<file path="config.mk">
export PLATFORM = asap7
export DESIGN_NAME = sub_div_ctrl_flat
export DESIGN_NICKNAME = d
export VERILOG_FILES = /design/src/rtl/sub_div_pkg.sv /design/src/rtl/sub_div_ctrl_if.sv /design/src/rtl/sub_div_ctrl_subtractor.sv /design/src/rtl/sub_div_ctrl.sv /design/src/flat_wrapper.sv
export SDC_FILE = /design/constraint.sdc
export NUM_CORES = 1
export LEC_CHECK = 0
export ABC_AREA = 1
export ABC_CLOCK_PERIOD_IN_PS = 355
export BUFFER_PORTS_ARGS = -buffer_cell BUFx2_ASAP7_75t_R
export CAP_MARGIN = 10
export CORE_MARGIN = 1.5
export CORE_UTILIZATION = 55
export CORNER = TC
export CTS_BUF_LIST = BUFx16f_ASAP7_75t_R
export CTS_CLUSTER_DIAMETER = 40
export DETAILED_ROUTE_END_ITERATION = 8
export PLACE_DENSITY = 0.76
export SLEW_MARGIN = 10
export SYNTH_ARGS = -nofsm -noshare
export SYNTH_HDL_FRONTEND = slang
export SYNTH_SLANG_ARGS = --single-unit
</file>
<file path="constraint.sdc">
# times in ps, capacitances in fF
create_clock -name clk -period 355 [get_ports clk]
set_input_delay 88.75 -clock clk [delete_from_list [all_inputs] [get_ports clk]]
set_output_delay 88.75 -clock clk [all_outputs]
set_load 2 [all_outputs]
</file>
<file path="src/rtl/sub_div_pkg.sv">
// Shared types and constants for the restoring-division controller.
// Every file that touches the divider state or result encodings imports this package.
package sub_div_pkg;

    localparam int DIV_WIDTH = 8;
    localparam int CNT_W     = $clog2(DIV_WIDTH);

    localparam logic [DIV_WIDTH-1:0] DIV0_QUOTIENT = {DIV_WIDTH{1'b1}};
    localparam logic [DIV_WIDTH-1:0] SIGNED_MIN    = 8'h80;

    typedef enum logic [2:0] {
        ST_IDLE = 3'd0,
        ST_PREP = 3'd1,
        ST_ITER = 3'd2,
        ST_FIX  = 3'd3,
        ST_DONE = 3'd4
    } state_e;

endpackage

</file>
<file path="src/rtl/sub_div_ctrl_if.sv">
// Request/response handshake bundle between the execute stage and the divide unit.
// The master side issues requests and consumes results; the slave side is the divider.
interface sub_div_ctrl_if #(
    parameter int WIDTH = sub_div_pkg::DIV_WIDTH
);

    logic             req_valid;
    logic             req_ready;
    logic             req_signed;
    logic [WIDTH-1:0] req_dividend;
    logic [WIDTH-1:0] req_divisor;
    logic             rsp_valid;
    logic             rsp_ready;
    logic [WIDTH-1:0] rsp_quotient;
    logic [WIDTH-1:0] rsp_remainder;
    logic             rsp_div_zero;
    logic             rsp_overflow;
    logic             busy;

    modport master (
        output req_valid, req_signed, req_dividend, req_divisor, rsp_ready,
        input  req_ready, rsp_valid, rsp_quotient, rsp_remainder,
        input  rsp_div_zero, rsp_overflow, busy
    );

    modport slave (
        input  req_valid, req_signed, req_dividend, req_divisor, rsp_ready,
        output req_ready, rsp_valid, rsp_quotient, rsp_remainder,
        output rsp_div_zero, rsp_overflow, busy
    );

endinterface

</file>
<file path="src/rtl/sub_div_ctrl_subtractor.sv">
// The existing shared subtractor unit: Diff = A - B modulo 2^WIDTH.
// Cout is the inverted borrow, so it is high exactly when A >= B as unsigned values.
module subtractor #(
    parameter int WIDTH = 8
) (
    input  logic [WIDTH-1:0] A,
    input  logic [WIDTH-1:0] B,
    output logic [WIDTH-1:0] Diff,
    output logic             Cout
);

    logic [WIDTH:0] full_s;

    // Widen by one bit so the top bit of the result is the borrow
    always_comb begin
        full_s = {1'b0, A} - {1'b0, B};
        Diff   = full_s[WIDTH-1:0];
        Cout   = ~full_s[WIDTH];
    end

endmodule

</file>
<file path="src/rtl/sub_div_ctrl.sv">
// Restoring signed/unsigned divider; every trial subtraction goes through one shared
// subtractor, producing one quotient bit per ITER cycle. All outputs are registered.
module sub_div_ctrl
    import sub_div_pkg::*;
#(
    parameter int WIDTH = DIV_WIDTH
) (
    input  logic            clk,
    input  logic            rst_n,
    sub_div_ctrl_if.slave   bus
);

    localparam logic [WIDTH-1:0] ZERO_W = {WIDTH{1'b0}};
    localparam logic [WIDTH-1:0] ONE_W  = {{(WIDTH-1){1'b0}}, 1'b1};
    localparam logic [WIDTH-1:0] ONES_W = {WIDTH{1'b1}};
    localparam logic [CNT_W-1:0] CNT_LAST = CNT_W'(WIDTH-1);

    state_e           state_q, state_d;
    logic [WIDTH-1:0] a_q, a_d;
    logic [WIDTH-1:0] b_q, b_d;
    logic             sgn_q, sgn_d;
    logic             div0_q, div0_d;
    logic             q_neg_q, q_neg_d;
    logic             r_neg_q, r_neg_d;
    logic [WIDTH-1:0] dsr_mag_q, dsr_mag_d;
    logic [WIDTH-1:0] shreg_q, shreg_d;
    logic [WIDTH-1:0] prem_q, prem_d;
    logic [CNT_W-1:0] cnt_q, cnt_d;
    logic             req_ready_q, req_ready_d;
    logic             rsp_valid_q, rsp_valid_d;
    logic             busy_q, busy_d;
    logic [WIDTH-1:0] quo_q, quo_d;
    logic [WIDTH-1:0] rem_q, rem_d;
    logic             dz_q, dz_d;
    logic             ovf_q, ovf_d;

    logic [WIDTH:0]   shifted_s;
    logic [WIDTH-1:0] sub_diff_s;
    logic             sub_cout_s;
    logic             q_bit_s;

    subtractor #(.WIDTH(WIDTH)) u_sub (
        .A    (shifted_s[WIDTH-1:0]),
        .B    (dsr_mag_q),
        .Diff (sub_diff_s),
        .Cout (sub_cout_s)
    );

    function automatic logic [WIDTH-1:0] neg_if(input logic [WIDTH-1:0] v, input logic en);
        logic [WIDTH-1:0] r;
        if (en) begin
            r = ~v + ONE_W;
        end else begin
            r = v;
        end
        return r;
    endfunction

    // Next-state, datapath and registered-output computation for the divider FSM
    always_comb begin
        state_d     = state_q;
        a_d         = a_q;
        b_d         = b_q;
        sgn_d       = sgn_q;
        div0_d      = div0_q;
        q_neg_d     = q_neg_q;
        r_neg_d     = r_neg_q;
        dsr_mag_d   = dsr_mag_q;
        shreg_d     = shreg_q;
        prem_d      = prem_q;
        cnt_d       = cnt_q;
        quo_d       = quo_q;
        rem_d       = rem_q;
        dz_d        = dz_q;
        ovf_d       = ovf_q;
        // A quotient bit is forced when the shifted-out MSB makes the trial value exceed WIDTH bits
        shifted_s   = {prem_q, shreg_q[WIDTH-1]};
        q_bit_s     = shifted_s[WIDTH] | sub_cout_s;

        case (state_q)
            ST_IDLE: begin
                if (bus.req_valid && req_ready_q) begin
                    a_d     = bus.req_dividend;
                    b_d     = bus.req_divisor;
                    sgn_d   = bus.req_signed;
                    state_d = ST_PREP;
                end else begin
                    state_d = ST_IDLE;
                end
            end
            ST_PREP: begin
                // Divide-by-zero still passes through FIX so both result paths share one writer
                if (b_q == ZERO_W) begin
                    div0_d  = 1'b1;
                    state_d = ST_FIX;
                end else begin
                    div0_d    = 1'b0;
                    q_neg_d   = (sgn_q & a_q[WIDTH-1]) ^ (sgn_q & b_q[WIDTH-1]);
                    r_neg_d   = sgn_q & a_q[WIDTH-1];
                    shreg_d   = neg_if(a_q, sgn_q & a_q[WIDTH-1]);
                    dsr_mag_d = neg_if(b_q, sgn_q & b_q[WIDTH-1]);
                    prem_d    = ZERO_W;
                    cnt_d     = {CNT_W{1'b0}};
                    state_d   = ST_ITER;
                end
            end
            ST_ITER: begin
                if (q_bit_s) begin
                    prem_d = sub_diff_s;
                end else begin
                    prem_d = shifted_s[WIDTH-1:0];
                end
                shreg_d = {shreg_q[WIDTH-2:0], q_bit_s};
                cnt_d   = cnt_q + {{(CNT_W-1){1'b0}}, 1'b1};
                if (cnt_q == CNT_LAST) begin
                    state_d = ST_FIX;
                end else begin
                    state_d = ST_ITER;
                end
            end
            ST_FIX: begin
                if (div0_q) begin
                    quo_d = DIV0_QUOTIENT;
                    rem_d = a_q;
                    dz_d  = 1'b1;
                    ovf_d = 1'b0;
                end else begin
                    quo_d = neg_if(shreg_q, q_neg_q);
                    rem_d = neg_if(prem_q, r_neg_q);
                    dz_d  = 1'b0;
                    ovf_d = sgn_q && (a_q == SIGNED_MIN) && (b_q == ONES_W);
                end
                state_d = ST_DONE;
            end
            ST_DONE: begin
                if (bus.rsp_ready) begin
                    state_d = ST_IDLE;
                end else begin
                    state_d = ST_DONE;
                end
            end
            default: begin
                state_d = ST_IDLE;
            end
        endcase

        req_ready_d = (state_d == ST_IDLE);
        busy_d      = (state_d != ST_IDLE);
        rsp_valid_d = (state_d == ST_DONE);
    end

    // State, datapath and output registers with synchronous active-low reset
    always_ff @(posedge clk) begin
        if (!rst_n) begin
            state_q     <= ST_IDLE;
            a_q         <= ZERO_W;
            b_q         <= ZERO_W;
            sgn_q       <= 1'b0;
            div0_q      <= 1'b0;
            q_neg_q     <= 1'b0;
            r_neg_q     <= 1'b0;
            dsr_mag_q   <= ZERO_W;
            shreg_q     <= ZERO_W;
            prem_q      <= ZERO_W;
            cnt_q       <= {CNT_W{1'b0}};
            req_ready_q <= 1'b1;
            rsp_valid_q <= 1'b0;
            busy_q      <= 1'b0;
            quo_q       <= ZERO_W;
            rem_q       <= ZERO_W;
            dz_q        <= 1'b0;
            ovf_q       <= 1'b0;
        end else begin
            state_q     <= state_d;
            a_q         <= a_d;
            b_q         <= b_d;
            sgn_q       <= sgn_d;
            div0_q      <= div0_d;
            q_neg_q     <= q_neg_d;
            r_neg_q     <= r_neg_d;
            dsr_mag_q   <= dsr_mag_d;
            shreg_q     <= shreg_d;
            prem_q      <= prem_d;
            cnt_q       <= cnt_d;
            req_ready_q <= req_ready_d;
            rsp_valid_q <= rsp_valid_d;
            busy_q      <= busy_d;
            quo_q       <= quo_d;
            rem_q       <= rem_d;
            dz_q        <= dz_d;
            ovf_q       <= ovf_d;
        end
    end

    assign bus.req_ready     = req_ready_q;
    assign bus.rsp_valid     = rsp_valid_q;
    assign bus.busy          = busy_q;
    assign bus.rsp_quotient  = quo_q;
    assign bus.rsp_remainder = rem_q;
    assign bus.rsp_div_zero  = dz_q;
    assign bus.rsp_overflow  = ovf_q;

endmodule

</file>
<file path="src/flat_wrapper.sv">
// flat-port wrapper written by rule: the top's interface ports become plain ports
module sub_div_ctrl_flat import sub_div_pkg::*;
#(
    parameter int WIDTH = DIV_WIDTH
)
  (clk, rst_n, bus_req_valid, bus_req_signed, bus_req_dividend, bus_req_divisor, bus_rsp_ready, bus_req_ready, bus_rsp_valid, bus_rsp_quotient, bus_rsp_remainder, bus_rsp_div_zero, bus_rsp_overflow, bus_busy);
  sub_div_ctrl_if #(.WIDTH(WIDTH)) bus_i ();
  input  logic clk;
  input  logic rst_n;
  input wire logic [$bits(bus_i.req_valid)-1:0] bus_req_valid;
  input wire logic [$bits(bus_i.req_signed)-1:0] bus_req_signed;
  input wire logic [$bits(bus_i.req_dividend)-1:0] bus_req_dividend;
  input wire logic [$bits(bus_i.req_divisor)-1:0] bus_req_divisor;
  input wire logic [$bits(bus_i.rsp_ready)-1:0] bus_rsp_ready;
  output wire logic [$bits(bus_i.req_ready)-1:0] bus_req_ready;
  output wire logic [$bits(bus_i.rsp_valid)-1:0] bus_rsp_valid;
  output wire logic [$bits(bus_i.rsp_quotient)-1:0] bus_rsp_quotient;
  output wire logic [$bits(bus_i.rsp_remainder)-1:0] bus_rsp_remainder;
  output wire logic [$bits(bus_i.rsp_div_zero)-1:0] bus_rsp_div_zero;
  output wire logic [$bits(bus_i.rsp_overflow)-1:0] bus_rsp_overflow;
  output wire logic [$bits(bus_i.busy)-1:0] bus_busy;
  assign bus_i.req_valid = bus_req_valid;
  assign bus_i.req_signed = bus_req_signed;
  assign bus_i.req_dividend = bus_req_dividend;
  assign bus_i.req_divisor = bus_req_divisor;
  assign bus_i.rsp_ready = bus_rsp_ready;
  assign bus_req_ready = bus_i.req_ready;
  assign bus_rsp_valid = bus_i.rsp_valid;
  assign bus_rsp_quotient = bus_i.rsp_quotient;
  assign bus_rsp_remainder = bus_i.rsp_remainder;
  assign bus_rsp_div_zero = bus_i.rsp_div_zero;
  assign bus_rsp_overflow = bus_i.rsp_overflow;
  assign bus_busy = bus_i.busy;
  sub_div_ctrl #(.WIDTH(WIDTH)) u_core (.clk(clk), .rst_n(rst_n), .bus(bus_i));
endmodule
</file>
# Word level (Yosys, flattened, before mapping)
# Index checks and enable logic that the tools add are counted.
# Widths: inputs -> output; s select.
# word_totals
latch_bits	0
in_bits	21
out_inout_bits	21
memories	0
ramBits	0
regBits	71
wordCells	75
romBits	0
# classes
add_sub_neg	6
n_mux	21
magnitude_cmp	0
n_reduce_logical	11
n_eq_ne	9
n_mul	0
shift	0
div_mod_pow	0
n_bitwise	10
# op_table
cell	count
$mux 8	9
$add 8x1->8 const B	4
$not 8->8	4
$pmux 8 s2	2
$eq 8x8->1 const B	2
$pmux 3 s5	1
$eq 3x3->1 const B	3
$sub 8x8->9	1
$logic_not 8->1	1
$eq 3x2->1 const B	2
$logic_not 3->1	2
$mux 1	6
$mux 3	2
$pmux 3 s2	1
$reduce_and 2->1	3
$add 3x1->3 const B	1
$eq 3x1->1 const B	1
$logic_and 1x1->1	3
$reduce_bool 3->1	1
$and 1x1->1	2
$ne 2x2->1 const B	1
$not 1->1	2
$reduce_bool 2->1	1
$or 1x1->1	1
$xor 1x1->1	1

# Longest topological paths before layout
# Gate-level depths: netlist of the first run.
# logic_depth
word_depth	5
depth_mapped	12
mapped_depth_nobuf	11

# By module
# Synthesis of the first run repeated with hierarchy kept, for this count alone.
# hier_totals
cells_unflattened	534
hier_area_um2	64.152
# modules_own_cells
module	cells_per_inst	area_each_um2	seq_area_each_um2	instances
sub_div_ctrl	464	57.124	20.412	1
subtractor	70	7.028	0.000	1

# Worst setup path before layout of the first run
# Ideal clock, no wire load.
# synth_timing
path_type	flip-flop to flip-flop
start	register u_core.shreg_q[7]
end	register u_core.prem_q[6]
path_stages_with_launch	13
arrival_time_ps	310.8
n_path_buf	1
synth_period_minus_slack_ps	332.3
t_required_ps	333.5
setup_time_ps	21.5
slack_ps	22.7
cell_sequence	DFFHQNx1 INVx1 NOR2x1 FAx1 INVx1 AOI21x1 OAI21x1 NOR2x2 NOR2x2 BUFx12f AOI21x1 OAI21x1 AOI21x1
# synth_between
elab_chain_len	5
# synth_rtl
element	line_no	text
start: declaration	sub_div_ctrl.sv:26	logic [WIDTH-1:0] shreg_q, shreg_d;
start signal: assignment	sub_div_ctrl.sv:182	shreg_q <= shreg_d;
$sub 8x8->9 *	sub_div_ctrl_subtractor.sv:16	full_s = {1'b0, A} - {1'b0, B};
$not 1->1	sub_div_ctrl_subtractor.sv:18	Cout = ~full_s[WIDTH];
$or 1x1->1	sub_div_ctrl.sv:78	q_bit_s = shifted_s[WIDTH] | sub_cout_s;
$mux 8 *	sub_div_ctrl.sv:108	if (q_bit_s) begin
$pmux 8 s2 *	sub_div_ctrl.sv:80	case (state_q)
end signal: assignment	sub_div_ctrl.sv:183	prem_q <= prem_d;
end: declaration	sub_div_ctrl.sv:27	logic [WIDTH-1:0] prem_q, prem_d;
# Every way passes the cells marked *; elsewhere a longest branch is shown, timed or not.
# A chain may end at the register's enable or synchronous reset.

# Worst setup path after layout of the first run
# layout_timing
start	register u_core.dsr_mag_q[1]
end	register u_core.prem_q[5]
# layout_between
elab_chain_len	5
# layout_rtl
element	line_no	text
start: declaration	sub_div_ctrl.sv:25	logic [WIDTH-1:0] dsr_mag_q, dsr_mag_d;
start signal: assignment	sub_div_ctrl.sv:181	dsr_mag_q <= dsr_mag_d;
$sub 8x8->9 *	sub_div_ctrl_subtractor.sv:16	
$not 1->1	sub_div_ctrl_subtractor.sv:18	
$or 1x1->1	sub_div_ctrl.sv:78	
$mux 8 *	sub_div_ctrl.sv:108	
$pmux 8 s2 *	sub_div_ctrl.sv:80	
# Marks and branches as above.

==> results of run 1 <==
[sequential cells by signal, indices dropped and copies added (netlist names)]
signal                    cells
u_core.a_q                    8
u_core.b_q                    8
u_core.bus.busy               1
u_core.bus.req_ready          1
u_core.bus.rsp_div_zero       1
u_core.bus.rsp_overflow       1
u_core.bus.rsp_quotient       8
u_core.bus.rsp_remainder      8
u_core.bus.rsp_valid          1
u_core.cnt_q                  3
u_core.div0_q                 1
u_core.dsr_mag_q              8
u_core.prem_q                 8
u_core.q_neg_q                1
u_core.r_neg_q                1
u_core.sgn_q                  1
u_core.shreg_q                8
u_core.state_q                2
[final timing paths]
| kind | startpoint | endpoint | slack (ps) |
|---|---|---|---|
| worst max-delay path | u_core.dsr_mag_q[1] | u_core.prem_q[5] | 25 |
| worst min-delay path | u_core.bus.rsp_quotient[3] | u_core.bus.rsp_quotient[3] | 60 |
| worst max register to register | u_core.dsr_mag_q[1] | u_core.prem_q[5] | 25 |
| worst min register to register | u_core.bus.rsp_quotient[3] | u_core.bus.rsp_quotient[3] | 60 |
[final cells by class]
cell class / instances / area [sq um] / share of cell area (%)
multi-input combinational: 358 / 39.0 / 53.4
sequential: 70 / 20.4 / 28.0
timing repair buffer: 58 / 4.48 / 6.13
inverter: 79 / 3.57 / 4.89
clock buffer: 9 / 2.89 / 3.96
tap: 80 / 2.33 / 3.20
clock inverter: 6 / 0.306 / 0.419
[layer usage]
| layer | vias up | share of wire (%) |
|---|---|---|
| M7 | - | 0 |
| M4 | 33 | 7.3 |
| M2 | 2452 | 40 |
| M6 | 0 | 0 |
| M1 | 1819 | - |
| M5 | 0 | 1.9 |
| M3 | 175 | 50 |
[placed cells by master, fill, tap and decap left out, types with 10 or more instances in the layout]
| cell type | synthesis | routed |
|---|---|---|
| AND2x2 | 10 | 10 |
| AND3x1 | 10 | 10 |
| AO21x1 | 35 | 35 |
| AOI21x1 | 50 | 50 |
| BUFx2 | 14 | 41 |
| BUFx3 | 5 | 17 |
| DFFHQNx1 | 70 | 70 |
| INVx1 | 73 | 76 |
| NAND2x1 | 54 | 54 |
| NOR2x1 | 38 | 38 |
| OA21x2 | 50 | 50 |
| OAI21x1 | 26 | 26 |
| XOR2x2 | 24 | 24 |
[power by group through the flow]
stage / clock (mW) / sequential [mW] / combinational, mW
after floorplan: 0 / 0.343 / 0.494
after global placement: 0 / 0.355 / 0.502
after detailed placement: 0 / 0.356 / 0.506
after CTS: 0.278 / 0.350 / 0.508
after global routing: 0.286 / 0.353 / 0.531
final: 0.277 / 0.350 / 0.507
[stage by stage]
step,hold slack [ps],power [mW]
6_report,60.0,1.13
5_1_grt,62.3,1.17
4_1_cts,60.2,1.14
3_5_place_dp,59.6,0.862
3_3_place_gp,58.8,0.857
2_1_floorplan,56.5,0.837
[synthesized netlist by cell type, types with 2 or more instances]
cell type,n
XOR2x2,24
AO21x1,35
BUFx3,5
NAND2x1,54
INVx2,5
AND3x1,10
NOR2x2,6
INVx1,73
NOR2x1,38
NAND2x2,8
AND3x2,2
OAI21x1,26
AND2x2,10
BUFx2,14
AO22x1,4
OA211x2,9
AOI21x1,50
BUFx6f,5
OA21x2,50
XNOR2x2,5
DFFHQNx1,70
NOR3x1,3
OR3x1,8
AOI211x1,4
[cells by family (layout without fill, tap and decap cells)]
| group | Yosys count | after routing | share of synthesized area, % |
|---|---|---|---|
| AO/OA/AOI/OAI | 183 | 183 | 30.6 |
| AND/OR/NAND/NOR | 145 | 145 | 21.5 |
| buffers and inverters | 106 | 152 | 9.50 |
| flip-flops | 70 | 70 | 31.1 |
| XOR/XNOR | 29 | 29 | 7.08 |
| adder cells (fa/ha/maj) | 1 | 1 | 0.311 |
[worst reg2reg max path: stages, from the launching register on]
cell	delay [ps]
DFFHQNx1	68
INVx1	32
FAx1	39
INVx1	29
AOI21x1	20
OAI21x1	19
NOR2x2	18
NOR2x2	32
AOI21x1	25
OAI21x1	18
AOI21x1	14
==> results.md, run 1 <==
* Status: finished clean
* Synthesis-to-finish area growth at 11.2%
* Final instance count without filler cells at 660
* CP arrival at 362 ps
* CTS tree: built
* Most common flop cell mapped by yosys: DFFHQNx1
* Async SR Flop Fraction at 0%
* Worst-Margin Slew at roughly 150 ps
* Final core utilization at 62.0%
* PortBufs at 41
* Tcrit/Tclk final at between 90% and 100%
* Worst-Skew Late Latency at 49 ps
* Worst Path Required at 387 ps
* Fill count at 644
* First-pass GRT wire length at 1970 um
* RSZ-0062 raised after global routing: no
* Share of cells above drive strength 1 at 33.1%
* GR M3 Demand/Resource at 16.3%
* Yosys reg bits at 70
* Final #Nets at 598
* Largest delay share family, worst path: compound AO/OA/AOI/OAI gates
* Starting Density at 55.7%
* CTS sink cnt at 70
* Overall Global Routing Usage at 7.76%
* Peak VDD IR at 7590 uV
* Largest cells by area after synthesis: DFFHQNx1, AOI21x1, OA21x2
* Fin crit period at between 300 and 400 ps
* Routability congestion estimate at 0.552
* WL M3 at slightly above 600 um
* Worst path depth at 10
* # Max-Cap Violations at 0
* Post-CTS Repair Setup Buffers at 0
* Synth top area share at 31.1%
* Via count at 4479
* F_max at approximately 3000 MHz
* M4 wire length at 88 um
* Max incr delay on CP at 68 ps
* Pwr dens at ~16000 nW/um^2
* Syn Area/Cell at around 0.12 sq um
* Total CTS buffers at 9
* Worst Setup Path Type: reg2reg
* Leakage at 68.6 nW
* Sequential element share of the synthesized area at 31.1%
* # diodes at 0
* R2R cell count at 10
* M2 wire length at a little under 500 um
* Worst Hold Depth at 1
* Clock Power Share at between 20% and 30%
* Slew margin rel. at about 54%
* GR Util M4 at 2.58%
* Hold_buf cts at 0
* Root buf cell: BUFx16f
* Combinational power share at 44.7%
* Pre-CTS WS at approximately 25 ps
* CTS resizes at 0
* Via density at between 6 and 7
* Max clock buf depth at 2
* Number of global-route vias before repair at ~4200
* Final Hold Violating Endpoints at 0
* Antenna Nets Post-Route at 0
* Setup ws final at 25.3 ps
* Syn. warnings at 1
* Tightest Hold Check Type: reg2reg
* Worst-path clk slew at 10 ps
* Top Usage Layer GRT: M2
* Mapped cell area at around 66 sq um
* Die Ht at between 10 and 15 um
* Crit-path slowest cell: DFFHQNx1
* Syn nets at 556
* CP endpoint kind: register
* Die area at 194 sq um
* 1st-iter DRT viols at 48
* Unique masters post-synth at 40
* M2 Use GR at 17.1%
* Final setup vio count at 0
* IO Count at 42
* CP cell instances: INVx1 > FAx1 > INVx1 > AOI21x1 > OAI21x1 > NOR2x2 > NOR2x2 > AOI21x1 > OAI21x1 > AOI21x1
* Design area at 73.0 sq um
* Psw at 0.443 mW
* Post-synthesis instance total at 534
* Critical path peak fanout at 11
* Worst setup SP type: register
* Placement Cell Area at 69.8 sq um
* Die width at 13.9 um
* Top cell by count, worst path: AOI21x1
* Fin. max-slew vios at 0
* Drc violations at 0
* Largest net degree at the start of global routing at 33
* Inst Count DP at 645
* DP HPWL at roughly 960 um
* Final TNS setup at 0 ps
* Avg WL per Cell at 1.83 um
* Row count at 40
* Switching share of power at 39.1%
* Skew final at approximately 4.7 ps
* Sequential power share at 30.9%
* Internal at 0.691 mW
* Core box area at 118 sq um
* Final WL at roughly 1200 um
* Grt ovf at 0
* WP buf/inv at 2
* # H-tree levels at 3
* Count of TritonRoute iterations in the first routing pass at 2
* Synth area leader: DFFHQNx1
Note: power is estimated with default switching activity, not from simulation.
==> inputs of run 2 (changes only) <==
--- a/config.mk
+++ b/config.mk
@@ -10,12 +10,11 @@
 export BUFFER_PORTS_ARGS = -buffer_cell BUFx2_ASAP7_75t_R
 export CAP_MARGIN = 10
 export CORE_MARGIN = 1.5
-export CORE_UTILIZATION = 55
+export CORE_UTILIZATION = 40
 export CORNER = TC
 export CTS_BUF_LIST = BUFx16f_ASAP7_75t_R
 export CTS_CLUSTER_DIAMETER = 40
 export DETAILED_ROUTE_END_ITERATION = 8
-export PLACE_DENSITY = 0.76
 export SLEW_MARGIN = 10
 export SYNTH_ARGS = -nofsm -noshare
 export SYNTH_HDL_FRONTEND = slang
==> run 2 against run 1 <==
  * Utilization fell by 16 points
  * Fmax rose by 0.50%
  * Wire length increased by 7.5%
  * Non-clock buffer count increased by 1
  * Clock power rose by 9.7%
  * Flip-flop and latch count did not move
  * Final cell count up 2.4%
  * Clock skew is 1.4 ps lower
  * Via count fell by 3.2%
  * Critical endpoint unchanged
  * Critical path type unchanged
==> results.md, run 2 (synthesis gave the netlist of run 1 again) <==
* Die width at 15.8 um
* Hold_buf cts at 0
* Setup ws final at 26.9 ps
* Overall Global Routing Usage at 6.64%
* Top cell by count, worst path: AOI21x1
* Worst-path clk slew at 10 ps
* Final Hold Violating Endpoints at 0
* Core box area at 162 sq um
* Peak VDD IR at ~3600 uV
* Skew final at 3.30 ps
* Worst-Margin Slew at 144 ps
* Crit-path slowest cell: DFFHQNx1
* CP arrival at 360 ps
* Avg WL per Cell at 1.92 um
* Status: finished clean
* Die area at 250 sq um
* Synthesis-to-finish area growth at 12.5%
* Antenna Nets Post-Route at 0
* Fin. max-slew vios at 0
* Final #Nets at 599
* Fin crit period at 328 ps
* Final setup vio count at 0
* Critical path peak fanout at 11
* Final core utilization at 45.5%
* First-pass GRT wire length at around 2100 um
* Slew margin rel. at 55.0%
* CTS sink cnt at 70
* Root buf cell: BUFx16f
* CTS tree: built
* CP cell instances: INVx1 > NOR2x1 > FAx1 > INVx1 > AOI21x1 > OAI21x1 > NOR2x2 > NOR2x2 > AOI21x1 > OAI21x1 > AOI21x1
* CP endpoint kind: register
* Routability congestion estimate at 0.542
* Worst-Skew Late Latency at 48 ps
* Tightest Hold Check Type: reg2reg
* Starting Density at 40.4%
* Post-CTS Repair Setup Buffers at 0
* Pwr dens at 15700 nW/um^2
* Tot Pwr at 1.16 mW
* Final TNS setup at 0 ps
* RSZ-0062 raised after global routing: no
* PortBufs at 41
* Leakage at 69.5 nW
* Drc violations at 0
* Hold WS at 58.4 ps
* # Max-Cap Violations at 0
* F_max at 3050 MHz
* Grt ovf at 0
* Worst setup SP type: register
* Share of cells above drive strength 1 at 33.8%
* Pre-CTS WS at between 20 and 25 ps
* IO Count at 42
* Max clock buf depth at 2
* Die Ht at 15.8 um
* Number of global-route vias before repair at 4017
* Worst Setup Path Type: reg2reg
* Tcrit/Tclk final at between 90 and 100%
* Via count at ~4300
* Total CTS buffers at 9
* Row count at 47
* Most common cell after layout, fill and taps aside: INVx1
* Count of TritonRoute iterations in the first routing pass at 2
* Max incr delay on CP at 53 ps
* Most frequent cells in the layout: INVx1, DFFHQNx1, NAND2x1
* DP HPWL at 1020 um
* Via density at 6.42
* 1st-iter DRT viols at 79
* Final WL at roughly 1300 um
* # diodes at 0
* Largest net degree at the start of global routing at 33
* # H-tree levels at 3
* CTS resizes at 0
* Worst Path Required at 387 ps
* Fill count at about 800
[run 2: changes by cell type in the layout (fill, tap and decap cells not counted), sizes merged]
cell	before	now
BUF	67	69
[run 2: path summary, 6_finish.rpt]
kind                               from                    endpoint  slack, ps  cells past startpoint
max                   u_core.shreg_q[7]            u_core.prem_q[5]         27                     11
min          u_core.bus.rsp_quotient[4]  u_core.bus.rsp_quotient[4]         58                      1
min reg2reg  u_core.bus.rsp_quotient[4]  u_core.bus.rsp_quotient[4]         58                      1
max reg2reg           u_core.shreg_q[7]            u_core.prem_q[5]         27                     11
[run 2: power breakdown]
group	total, mW	leakage [nW]	internal (mW)	switching, mW
registers	0.350	15.6	0.301	0.0492
clock network	0.304	5.40	0.196	0.108
logic	0.508	48.6	0.213	0.295
total	1.16	69.5	0.710	0.452
[run 2: per-layer routing]
metal | part of all wire [%] | GRT usage (%) | wire [um]
M7 | 0 | 0 | 0
M6 | 0 | 0 | 0
M5 | 2.6 | 2.10 | 34
M4 | 6.2 | 1.84 | 80
M3 | 46 | 12.4 | 598
M2 | 45 | 16.0 | 582
[run 2: area by class of cell]
| cell class | count | area, sq um | share of cell area, % |
|---|---|---|---|
| clock buffers | 10 | 3.21 | 4.34 |
| clock inverters | 6 | 0.335 | 0.454 |
| well taps | 94 | 2.74 | 3.71 |
| multi-input cells | 358 | 39.0 | 52.8 |
| repair buffers | 59 | 4.62 | 6.25 |
| inverters | 79 | 3.57 | 4.83 |
| flip-flops and latches | 70 | 20.4 | 27.6 |
[run 2: through the flow]
stage | instance area [sq um] | std cells
finish | 73.9 | 676
global route | 73.9 | 676
CTS | 73.9 | 676
detailed placement | 70.3 | 660
global placement | 70.3 | 660
floorplan | 65.7 | 534
[run 2: critical path, delay by kind of cell, from the launching register on]
kind,cells,cell delay (ps)
simple gates,3,75
fa+ha+maj,1,35
compound gates,5,93
buf+inv,2,55
flops,1,53
